==> src/rtl/apb_master_queue.sv <==
// apb_master_queue: per-master write-request FIFO that issues spaced single-cycle pulses to apb_interconnect.
// Optional feature: define APB_QUEUE_ADDR_CHECK_EN to drop and count requests addressed at or beyond NUM_SOURCES.
module apb_master_queue #(
    parameter int DATA_WIDTH  = 32,
    parameter int ADDR_WIDTH  = 6,
    parameter int NUM_SOURCES = 4,
    parameter int DEPTH       = 8,
    parameter int GAP_CYCLES  = 40
) (
    input  logic                       pclk,
    input  logic                       reset,
    input  logic                       wr_valid,
    output logic                       wr_ready,
    input  logic [DATA_WIDTH-1:0]      wr_data,
    input  logic [ADDR_WIDTH-1:0]      wr_addr,
    output logic                       master_valid,
    output logic [DATA_WIDTH-1:0]      master_data,
    output logic [ADDR_WIDTH-1:0]      dest_addr,
    output logic [$clog2(DEPTH+1)-1:0] count,
    output logic                       empty,
    output logic                       full,
    output logic                       addr_err,
    output logic [7:0]                 err_count
);

    localparam int PTR_W   = $clog2(DEPTH);
    localparam int CNT_W   = $clog2(DEPTH + 1);
    localparam int GAP_W   = (GAP_CYCLES > 1) ? $clog2(GAP_CYCLES) : 1;
    localparam int ENTRY_W = DATA_WIDTH + ADDR_WIDTH;

`ifdef APB_QUEUE_ADDR_CHECK_EN
    localparam bit ADDR_CHECK = 1'b1;
`else
    localparam bit ADDR_CHECK = 1'b0;
`endif

    typedef enum logic [1:0] {
        ST_IDLE  = 2'b00,
        ST_ISSUE = 2'b01,
        ST_GAP   = 2'b10
    } state_t;

    state_t               state_r;
    state_t               state_next_s;
    logic [ENTRY_W-1:0]   mem_r [DEPTH];
    logic [ENTRY_W-1:0]   head_s;
    logic [PTR_W-1:0]     wr_ptr_r;
    logic [PTR_W-1:0]     rd_ptr_r;
    logic [CNT_W-1:0]     count_r;
    logic [CNT_W-1:0]     count_next_s;
    logic                 empty_r;
    logic                 full_r;
    logic [GAP_W-1:0]     gap_cnt_r;
    logic                 gap_load_s;
    logic                 gap_dec_s;
    logic                 master_valid_r;
    logic [DATA_WIDTH-1:0] master_data_r;
    logic [ADDR_WIDTH-1:0] dest_addr_r;
    logic                 push_s;
    logic                 addr_ok_s;
    logic                 enq_s;
    logic                 pop_s;

    // Handshake completes whenever not full; out-of-range requests are swallowed only in the checking build.
    assign push_s    = wr_valid && !full_r;
    assign addr_ok_s = !ADDR_CHECK || (32'(wr_addr) < NUM_SOURCES);
    assign enq_s     = push_s && addr_ok_s;
    assign head_s    = mem_r[rd_ptr_r];

    // Next-state and control decode for the issue sequencer.
    always_comb begin
        state_next_s = state_r;
        pop_s        = 1'b0;
        gap_load_s   = 1'b0;
        gap_dec_s    = 1'b0;
        case (state_r)
            ST_IDLE: begin
                if (!empty_r) begin
                    state_next_s = ST_ISSUE;
                    pop_s        = 1'b1;
                end else begin
                    state_next_s = ST_IDLE;
                end
            end
            ST_ISSUE: begin
                state_next_s = ST_GAP;
                gap_load_s   = 1'b1;
            end
            ST_GAP: begin
                if (gap_cnt_r == {GAP_W{1'b0}}) begin
                    if (!empty_r) begin
                        state_next_s = ST_ISSUE;
                        pop_s        = 1'b1;
                    end else begin
                        state_next_s = ST_IDLE;
                    end
                end else begin
                    gap_dec_s = 1'b1;
                end
            end
            default: begin
                state_next_s = ST_IDLE;
            end
        endcase
    end

    // Occupancy update; a push and a pop on the same edge cancel out.
    always_comb begin
        count_next_s = count_r;
        case ({enq_s, pop_s})
            2'b10:   count_next_s = count_r + CNT_W'(1);
            2'b01:   count_next_s = count_r - CNT_W'(1);
            default: count_next_s = count_r;
        endcase
    end

    // Sequencer state, gap timer and issue pulse.
    always_ff @(posedge pclk or posedge reset) begin
        if (reset) begin
            state_r        <= ST_IDLE;
            gap_cnt_r      <= {GAP_W{1'b0}};
            master_valid_r <= 1'b0;
        end else begin
            state_r        <= state_next_s;
            master_valid_r <= (state_next_s == ST_ISSUE);
            if (gap_load_s) begin
                gap_cnt_r <= GAP_W'(GAP_CYCLES - 1);
            end else if (gap_dec_s) begin
                gap_cnt_r <= gap_cnt_r - GAP_W'(1);
            end
        end
    end

    // Pointers, occupancy and flags.
    always_ff @(posedge pclk or posedge reset) begin
        if (reset) begin
            wr_ptr_r <= {PTR_W{1'b0}};
            rd_ptr_r <= {PTR_W{1'b0}};
            count_r  <= {CNT_W{1'b0}};
            empty_r  <= 1'b1;
            full_r   <= 1'b0;
        end else begin
            if (enq_s) begin
                wr_ptr_r <= wr_ptr_r + PTR_W'(1);
            end
            if (pop_s) begin
                rd_ptr_r <= rd_ptr_r + PTR_W'(1);
            end
            count_r <= count_next_s;
            empty_r <= (count_next_s == {CNT_W{1'b0}});
            full_r  <= (count_next_s == CNT_W'(DEPTH));
        end
    end

    // Storage array; contents are don't-care until written, so no reset.
    always_ff @(posedge pclk) begin
        if (enq_s) begin
            mem_r[wr_ptr_r] <= {wr_addr, wr_data};
        end
    end

    // Payload presented to the interconnect changes only on the edge entering ISSUE.
    always_ff @(posedge pclk or posedge reset) begin
        if (reset) begin
            master_data_r <= {DATA_WIDTH{1'b0}};
            dest_addr_r   <= {ADDR_WIDTH{1'b0}};
        end else if (pop_s) begin
            master_data_r <= head_s[DATA_WIDTH-1:0];
            dest_addr_r   <= head_s[ENTRY_W-1:DATA_WIDTH];
        end
    end

`ifdef APB_QUEUE_ADDR_CHECK_EN
    logic       addr_err_r;
    logic [7:0] err_count_r;

    // Rejected-request pulse and saturating error tally.
    always_ff @(posedge pclk or posedge reset) begin
        if (reset) begin
            addr_err_r  <= 1'b0;
            err_count_r <= 8'h00;
        end else begin
            addr_err_r <= push_s && !addr_ok_s;
            if (push_s && !addr_ok_s && (err_count_r != 8'hFF)) begin
                err_count_r <= err_count_r + 8'h01;
            end
        end
    end

    assign addr_err  = addr_err_r;
    assign err_count = err_count_r;
`else
    assign addr_err  = 1'b0;
    assign err_count = 8'h00;
`endif

    assign wr_ready     = !full_r;
    assign master_valid = master_valid_r;
    assign master_data  = master_data_r;
    assign dest_addr    = dest_addr_r;
    assign count        = count_r;
    assign empty        = empty_r;
    assign full         = full_r;

endmodule

==> config.mk <==
export PLATFORM = asap7
export DESIGN_NAME = apb_master_queue
export DESIGN_NICKNAME = d
export VERILOG_FILES = /design/src/rtl/apb_master_queue.sv
export SDC_FILE = /design/constraint.sdc
export NUM_CORES = 1
export LEC_CHECK = 0
export BUFFER_PORTS_ARGS = -buffer_cell BUFx4_ASAP7_75t_R
export CORE_MARGIN = 1.5
export CORE_UTILIZATION = 55
export CORNER = WC
export DETAILED_ROUTE_END_ITERATION = 12
export GPL_ROUTABILITY_DRIVEN = 0
export GPL_TIMING_DRIVEN = 0
export PLACE_DENSITY = 0.78
export SYNTH_ARGS = -nofsm -noshare
export SYNTH_HDL_FRONTEND = slang
export SYNTH_SLANG_ARGS = --single-unit
==> constraint.sdc <==
# times in ps, capacitances in fF
create_clock -name pclk -period 589 [get_ports pclk]
set_clock_uncertainty 15 [all_clocks]
set_input_delay 117.8 -clock pclk [delete_from_list [all_inputs] [get_ports pclk]]
set_output_delay 117.8 -clock pclk [all_outputs]
set_load 10 [all_outputs]
==> reports/results.ini, run 1 <==
[outcome]
status = complete, no violations

[routing]
drc = 0
drt_iter0_markers = 343
dr_wl_m4_um = 682
wl_per_cell_um = 2.40
totalWireLength_mm = 5.49
antenna_left = 0
vias_per_cell = 7.42
drtPass1Iterations = 4
m3RoutedLength_mm = 2.62
via_count = 16900
drt-m2-wl_mm = 2.03

[layout]
layout-drive-gt1-share_pct = 26.9
fillerInstances = 2206
multiInputGateArea_um2 = 106
regArea_um2 = 111
final_common_cell = AO21x1
layout_common_cells = AO21x1, DFFHQNx1, NOR2x1
fin_nets = 2137
area_growth_syn_to_layout_pct = 13.3
antenna_cells = 0

[sta]
timing_hold_violations_final = 0
fmax_ghz = 1.79
fin_ws_ps = 30.8
final.period_utilization_pct = 94.8
rsz0062_at_grt = false
setup_viol = 0
period_minus_slack_ps = 558
relSlewSlack_pct = 61.8
worst_pin_slew_ps = 122
slew_viol_final = 0

[logic_synthesis]
syn_area_per_cell_um2 = 0.128
synthFlopType = DFFHQNx1
synth_async_sr_flop_share_pct = 16.0
synth_warnings = 1
netlist_area_um2 = 237
synthCells = 1852
synth_seq_area_share_pct = 46.6
ys_ff_latch = 362
ys_types = 29

[pwr]
vdd_ir_drop_max_v = 0.00511
cellLeakagePower_nw = 2910
powerDensity_nw_per_um2 = 12800
p_total_mw = 3.44

[clock_network]
tritoncts = done
numCtsBuffers = 44
cts-root-buf = BUFx4
clk_pin_slew_ps = 24
htree_levels = 2
clk_path_buf_depth = 3
clk_latency_ps = 154
clock_sinks = 362
cts_resized = 0

[critical_path]
setup.worst_path.class = reg2reg
start_kind = flop
worstPathCellList = BUFx6f -> AND3x2 -> AOI21x1 -> INVx3 -> AND2x2 -> FAx1 -> INVx1 -> OR3x1 -> AO21x1 -> NAND2x1 -> AND4x2
worstPathMaxFanout = 9
cp.required_ps = 693
cp.arrival_ps = 663
cpPeakStageDelay_ps = 92
cp_slowest_cell = DFFASRHQNx1
crit_path_end_kind = flop

[die]
core_um2 = 426
start_util_pct = 55.8
dieWidth_um = 23.8
num_rows = 76
die_area_um2 = 565
top_level_ports = 96
fp.dieH_um = 23.8

[place]
post-place-ws_ps = -75.3
portBuffers = 86
dp_hpwl_mm = 3.68

[global_route]
grt_pass1_vias = 15100
grt_pass1_wl_mm = 8.24
grt_overflow = 0
grt_max_degree = 26
grt_usage_pct = 11.5

[flow_run]
max_cap_violations = 0

[hold_path]
hold_path_class = in2reg

==> sequential cells by signal, indices dropped and copies added, names as in the netlist, 2 cells and up <==
signal,count
wr_ptr_r,3
count,4
rd_ptr_r,3
state_r,2
mem_r,304
master_data,32
gap_cnt_r,6
dest_addr,6
==> synth_stat cells, types with 4 or more instances <==
library cell,instances,area [µm²]
AO21x1,314,27.5
DFFHQNx1,304,88.6
NOR2x1,269,23.5
INVx1,209,9.14
NAND2x1,196,17.1
OA211x2,152,17.7
BUFx2,107,7.80
OR3x1,83,7.26
DFFASRHQNx1,58,22.0
OA21x2,41,4.18
AND3x1,40,3.50
BUFx3,17,1.49
AND2x2,9,0.787
BUFx6f,9,1.31
BUFx4f,8,0.933
AND4x1,7,0.714
XNOR2x2,7,1.12
OAI21x1,4,0.467
==> what timing repair did <==
item,4_1_cts,5_1_grt
pin swaps,1,0
cloned,0,0
setup buffers,3,2
hold endpoints to repair,89,164
hold buffers,19,21
setup endpoints to repair,4,2
==> worst paths after layout <==
check	from	to	slack, ps	cells past startpoint
setup / recovery	state_r[1]	full	31	11
hold / removal	wr_addr[2]	mem_r[7][34]	29	3
setup reg to reg	state_r[1]	full	31	11
hold reg to reg	mem_r[6][34]	mem_r[6][34]	85	2
max in group asynchronous	reset	master_data[4]	424	5
min in group asynchronous	reset	count[0]	31	4
==> per-layer routing <==
layer | up-vias | global-route usage [%] | part of all wire, %
M7 | - | 0 | 0
M6 | 0 | 0 | 0.018
M5 | 4 | 2.14 | 2.8
M4 | 148 | 3.37 | 12
M3 | 1206 | 23.2 | 48
M2 | 9101 | 27.5 | 37
M1 | 6475 | - | -
==> metrics by stage <==
stage          TNS (ps)  util, %  instances  instance area [µm²]  hold WS, ps
6_report              0     63.2       2283                  269         29.2
5_1_grt               0     63.2       2283                  269         16.9
4_1_cts               0     62.8       2260                  267        0.194
3_5_place_dp       -192     59.7       2157                  254         83.6
3_3_place_gp       -248     59.6       2155                  253         83.4
2_1_floorplan         0        -       1917                  240         81.7
==> kinds of logic (layout without fill, tap and decap cells) <==
group	count (synthesis)	in the layout	share of synthesized area [%]
AND/OR/NAND/NOR	613	613	22.7
AO/OA/AOI/OAI	516	516	21.3
flip-flops	362	362	46.6
buffers and inverters	351	565	8.74
adder cells (fa/ha/maj)	1	1	0.0860
other	2	67	0.0369
XOR/XNOR	7	7	0.473
==> cell type report <==
type | instances | share of cell area [%]
Multi-Input combinational cell | 1137 | 39.4
Clock inverter | 2 | 0.0542
Clock buffer | 80 | 4.26
Sequential cell | 362 | 41.2
Tie cell | 67 | 1.09
Buffer | 140 | 4.27
Tap cell | 152 | 1.65
Timing Repair Buffer | 133 | 4.71
Inverter | 210 | 3.44
==> critical path, delay by kind of cell (launching register included) <==
kind,cells,cell delay (ps)
and+or+nand+nor,5,201
adders and majority gates,1,48
buffers and inverters,3,96
AOI/OAI and AO/OA,2,72
DFF,1,92
==> where the power goes <==
group / internal (mW) / switching [mW]
clock: 0.278 / 0.203
sequential: 1.11 / 0.207
combinational: 0.815 / 0.820
total: 2.20 / 1.23
Note: power is estimated with default switching activity, not from simulation.
==> inputs of run 2 (changes only) <==
--- a/config.mk
+++ b/config.mk
@@ -13,6 +13,7 @@
 export GPL_ROUTABILITY_DRIVEN = 0
 export GPL_TIMING_DRIVEN = 0
 export PLACE_DENSITY = 0.78
+export REMOVE_ABC_BUFFERS = 1
 export SYNTH_ARGS = -nofsm -noshare
 export SYNTH_HDL_FRONTEND = slang
 export SYNTH_SLANG_ARGS = --single-unit
==> run 2 against run 1 <==
Power up 1.1%; combinational power up 4%; sequential power about the same; largest cell class unchanged; register-to-register slack worse by 6 ps; via count down 5.1%; critical path depth up 1; cell count about the same; critical path type unchanged.
==> reports/results.ini, run 2 (synthesized netlist as in run 1, its figures left out) <==
[die]
dieWidth_um = 23.8  ; unchanged
fp.dieH_um = 23.8  ; unchanged
start_util_pct = 55.8  ; unchanged
die_area_um2 = 565  ; unchanged
core_um2 = 426  ; unchanged
top_level_ports = 96  ; unchanged
num_rows = 76  ; unchanged

[pwr]
vdd_ir_drop_max_v = 0.00497  ; was 0.00511 V
cellLeakagePower_nw = 3260  ; was 2910 nW
powerDensity_nw_per_um2 = 12500  ; was 12800 nW/µm²

[critical_path]
r2r-start = rd_ptr_r[0]  ; was state_r[1]
r2r_end = master_data[19]  ; was full
reg2reg_slack_ps = 25  ; was 31 ps
worstPathMaxFanout = 11  ; was 9
setup.worst_path.class = reg2reg  ; unchanged
start_kind = flop  ; unchanged
worstSetupEndpoint = master_data[19]  ; was full
cp.required_ps = 687  ; was 693 ps
reg2reg_depth = 12  ; was 11
crit_path_end_kind = flop  ; unchanged
cp-startpoint = rd_ptr_r[0]  ; was state_r[1]
cp.arrival_ps = 662  ; was 663 ps

[routing]
totalWireLength_mm = 4.60  ; was 5.49 mm
drtPass1Iterations = 3  ; was 4
drc = 0  ; unchanged
wl_per_cell_um = 2.01  ; was 2.40 µm
via_count = 16100  ; was 16900
drt_iter0_markers = 310  ; was 343
vias_per_cell = 7.03  ; was 7.42
antenna_left = 0  ; unchanged

[hold_path]
hp-start = wr_data[10]  ; was wr_addr[2]
hold_path_class = in2reg  ; unchanged

[clock_network]
clk_path_buf_depth = 3  ; unchanged
clk_pin_slew_ps = 23  ; was 24 ps
clock_sinks = 362  ; unchanged
cts-root-buf = BUFx4  ; unchanged
tritoncts = done  ; unchanged
clk_latency_ps = 150  ; was 154 ps
htree_levels = 2  ; unchanged
numCtsBuffers = 45  ; was 44

[place]
placed_area_um2 = 262  ; was 254 µm²
post-place-ws_ps = -166  ; was -75.3 ps
dp_hpwl_mm = 3.19  ; was 3.68 mm
portBuffers = 86  ; unchanged
dpl.cell_count = 2144  ; was 2157

[sta]
period_minus_slack_ps = 564  ; was 558 ps
relSlewSlack_pct = 53.2  ; was 61.8%
fmax_ghz = 1.77  ; was 1.79 GHz
slew_viol_final = 0  ; unchanged
final.period_utilization_pct = 95.7  ; was 94.8%
timing_hold_violations_final = 0  ; unchanged
rsz0062_at_grt = false  ; unchanged
setup_viol = 0  ; unchanged
worst_pin_slew_ps = 150  ; was 122 ps
fin_ws_ps = 25.2  ; was 30.8 ps

[layout]
final_cell_count_no_fill = 2285  ; was 2283
final_cell_area_um2 = 277  ; was 269 µm²
fin_util_pct = 65.1  ; was 63.2%
layout-drive-gt1-share_pct = 27.1  ; was 26.9%
final_common_cell = AO21x1  ; unchanged
area_growth_syn_to_layout_pct = 16.7  ; was 13.3%
antenna_cells = 0  ; unchanged
largest-register = mem_r  ; unchanged
layout_common_cells = AO21x1, DFFHQNx1, NOR2x1  ; unchanged
fin_nets = 2142  ; was 2137
largest_register_ffs = 304  ; unchanged
fillerInstances = 2122  ; was 2206

[global_route]
grt_max_degree = 31  ; was 26
grt_pass1_vias = 14600  ; was 15100
grt_pass1_wl_mm = 7.23  ; was 8.24 mm
grt_usage_pct = 9.67  ; was 11.5%
grt_overflow = 0  ; unchanged

[flow_run]
max_cap_violations = 0  ; unchanged

[outcome]
status = complete, no violations  ; unchanged

[run 2: area by class of cell]
cell class | instances | area (µm²) | share of cell area (%)
flip-flops and latches | 362 | 111 | 39.9
multi-input cells | 1137 | 106 | 38.2
repair buffers | 275 | 32.7 | 11.8
clock buffers | 76 | 10.5 | 3.77
inverters | 210 | 9.45 | 3.41
well taps | 152 | 4.43 | 1.60
tie cells | 67 | 2.93 | 1.06
clock inverters | 4 | 0.321 | 0.116
repair inverters | 2 | 0.233 | 0.0842
[run 2: worst min path at each step]
| stage | to | slack (ps) | cells after the start |
|---|---|---|---|
| floorplan | mem_r[6][0] | 82 | 2 |
| global placement | mem_r[6][2] | 84 | 2 |
| detailed placement | mem_r[6][36] | 84 | 2 |
| CTS | mem_r[5][19] | 0.05 | 2 |
| global route | mem_r[2][34] | 17 | 3 |
| finish | mem_r[1][10] | 33 | 3 |
[run 2: stage by stage]
stage | hold WS, ps | power (mW) | TNS, ps
floorplan | 81.7 | 2.58 | -129321
global placement | 83.7 | 2.79 | -179868
detailed placement | 83.6 | 3.00 | -727
CTS | 0.0499 | 3.46 | 0
global route | 17.0 | 3.60 | 0
finish | 33.1 | 3.47 | 0
[run 2: per-layer routing]
| metal | track usage, % | vias up | routed length (µm) |
|---|---|---|---|
| M7 | 0 | - | 0 |
| M6 | 0 | 0 | 0 |
| M2 | 23.7 | 8594 | 1830 |
| M4 | 2.46 | 141 | 483 |
| M3 | 18.8 | 853 | 2150 |
| M5 | 2.37 | 0 | 133 |
| M1 | - | 6482 | - |
[run 2: power by group]
group	internal, mW	leakage (nW)	total [mW]	switching (mW)
Combinational	0.903	1990	1.70	0.797
Clock	0.253	190	0.453	0.199
Sequential	1.11	1070	1.32	0.207
Total	2.27	3260	3.47	1.20
[run 2: timing repair]
action | in CTS | in global routing
pin swaps | 3 | 5
setup buffers | 8 | 11
resized for setup | 11 | 0
endpoints found under the setup margin | 10 | 3
hold buffers | 17 | 23
gates cloned | 1 | 1
hold endpoints to repair | 61 | 174
[run 2: worst max-delay path, cell delays in order (launching register included)]
cell and delay [ps]:
DFFASRHQNx1 99, BUFx6f 41, BUFx6f 34, BUFx6f 36, BUFx6f 36, BUFx6f 36
BUFx6f 36, BUFx6f 36, NAND2x1 20, OA211x2 40, OR3x1 25, AND3x1 39
AO21x1 26
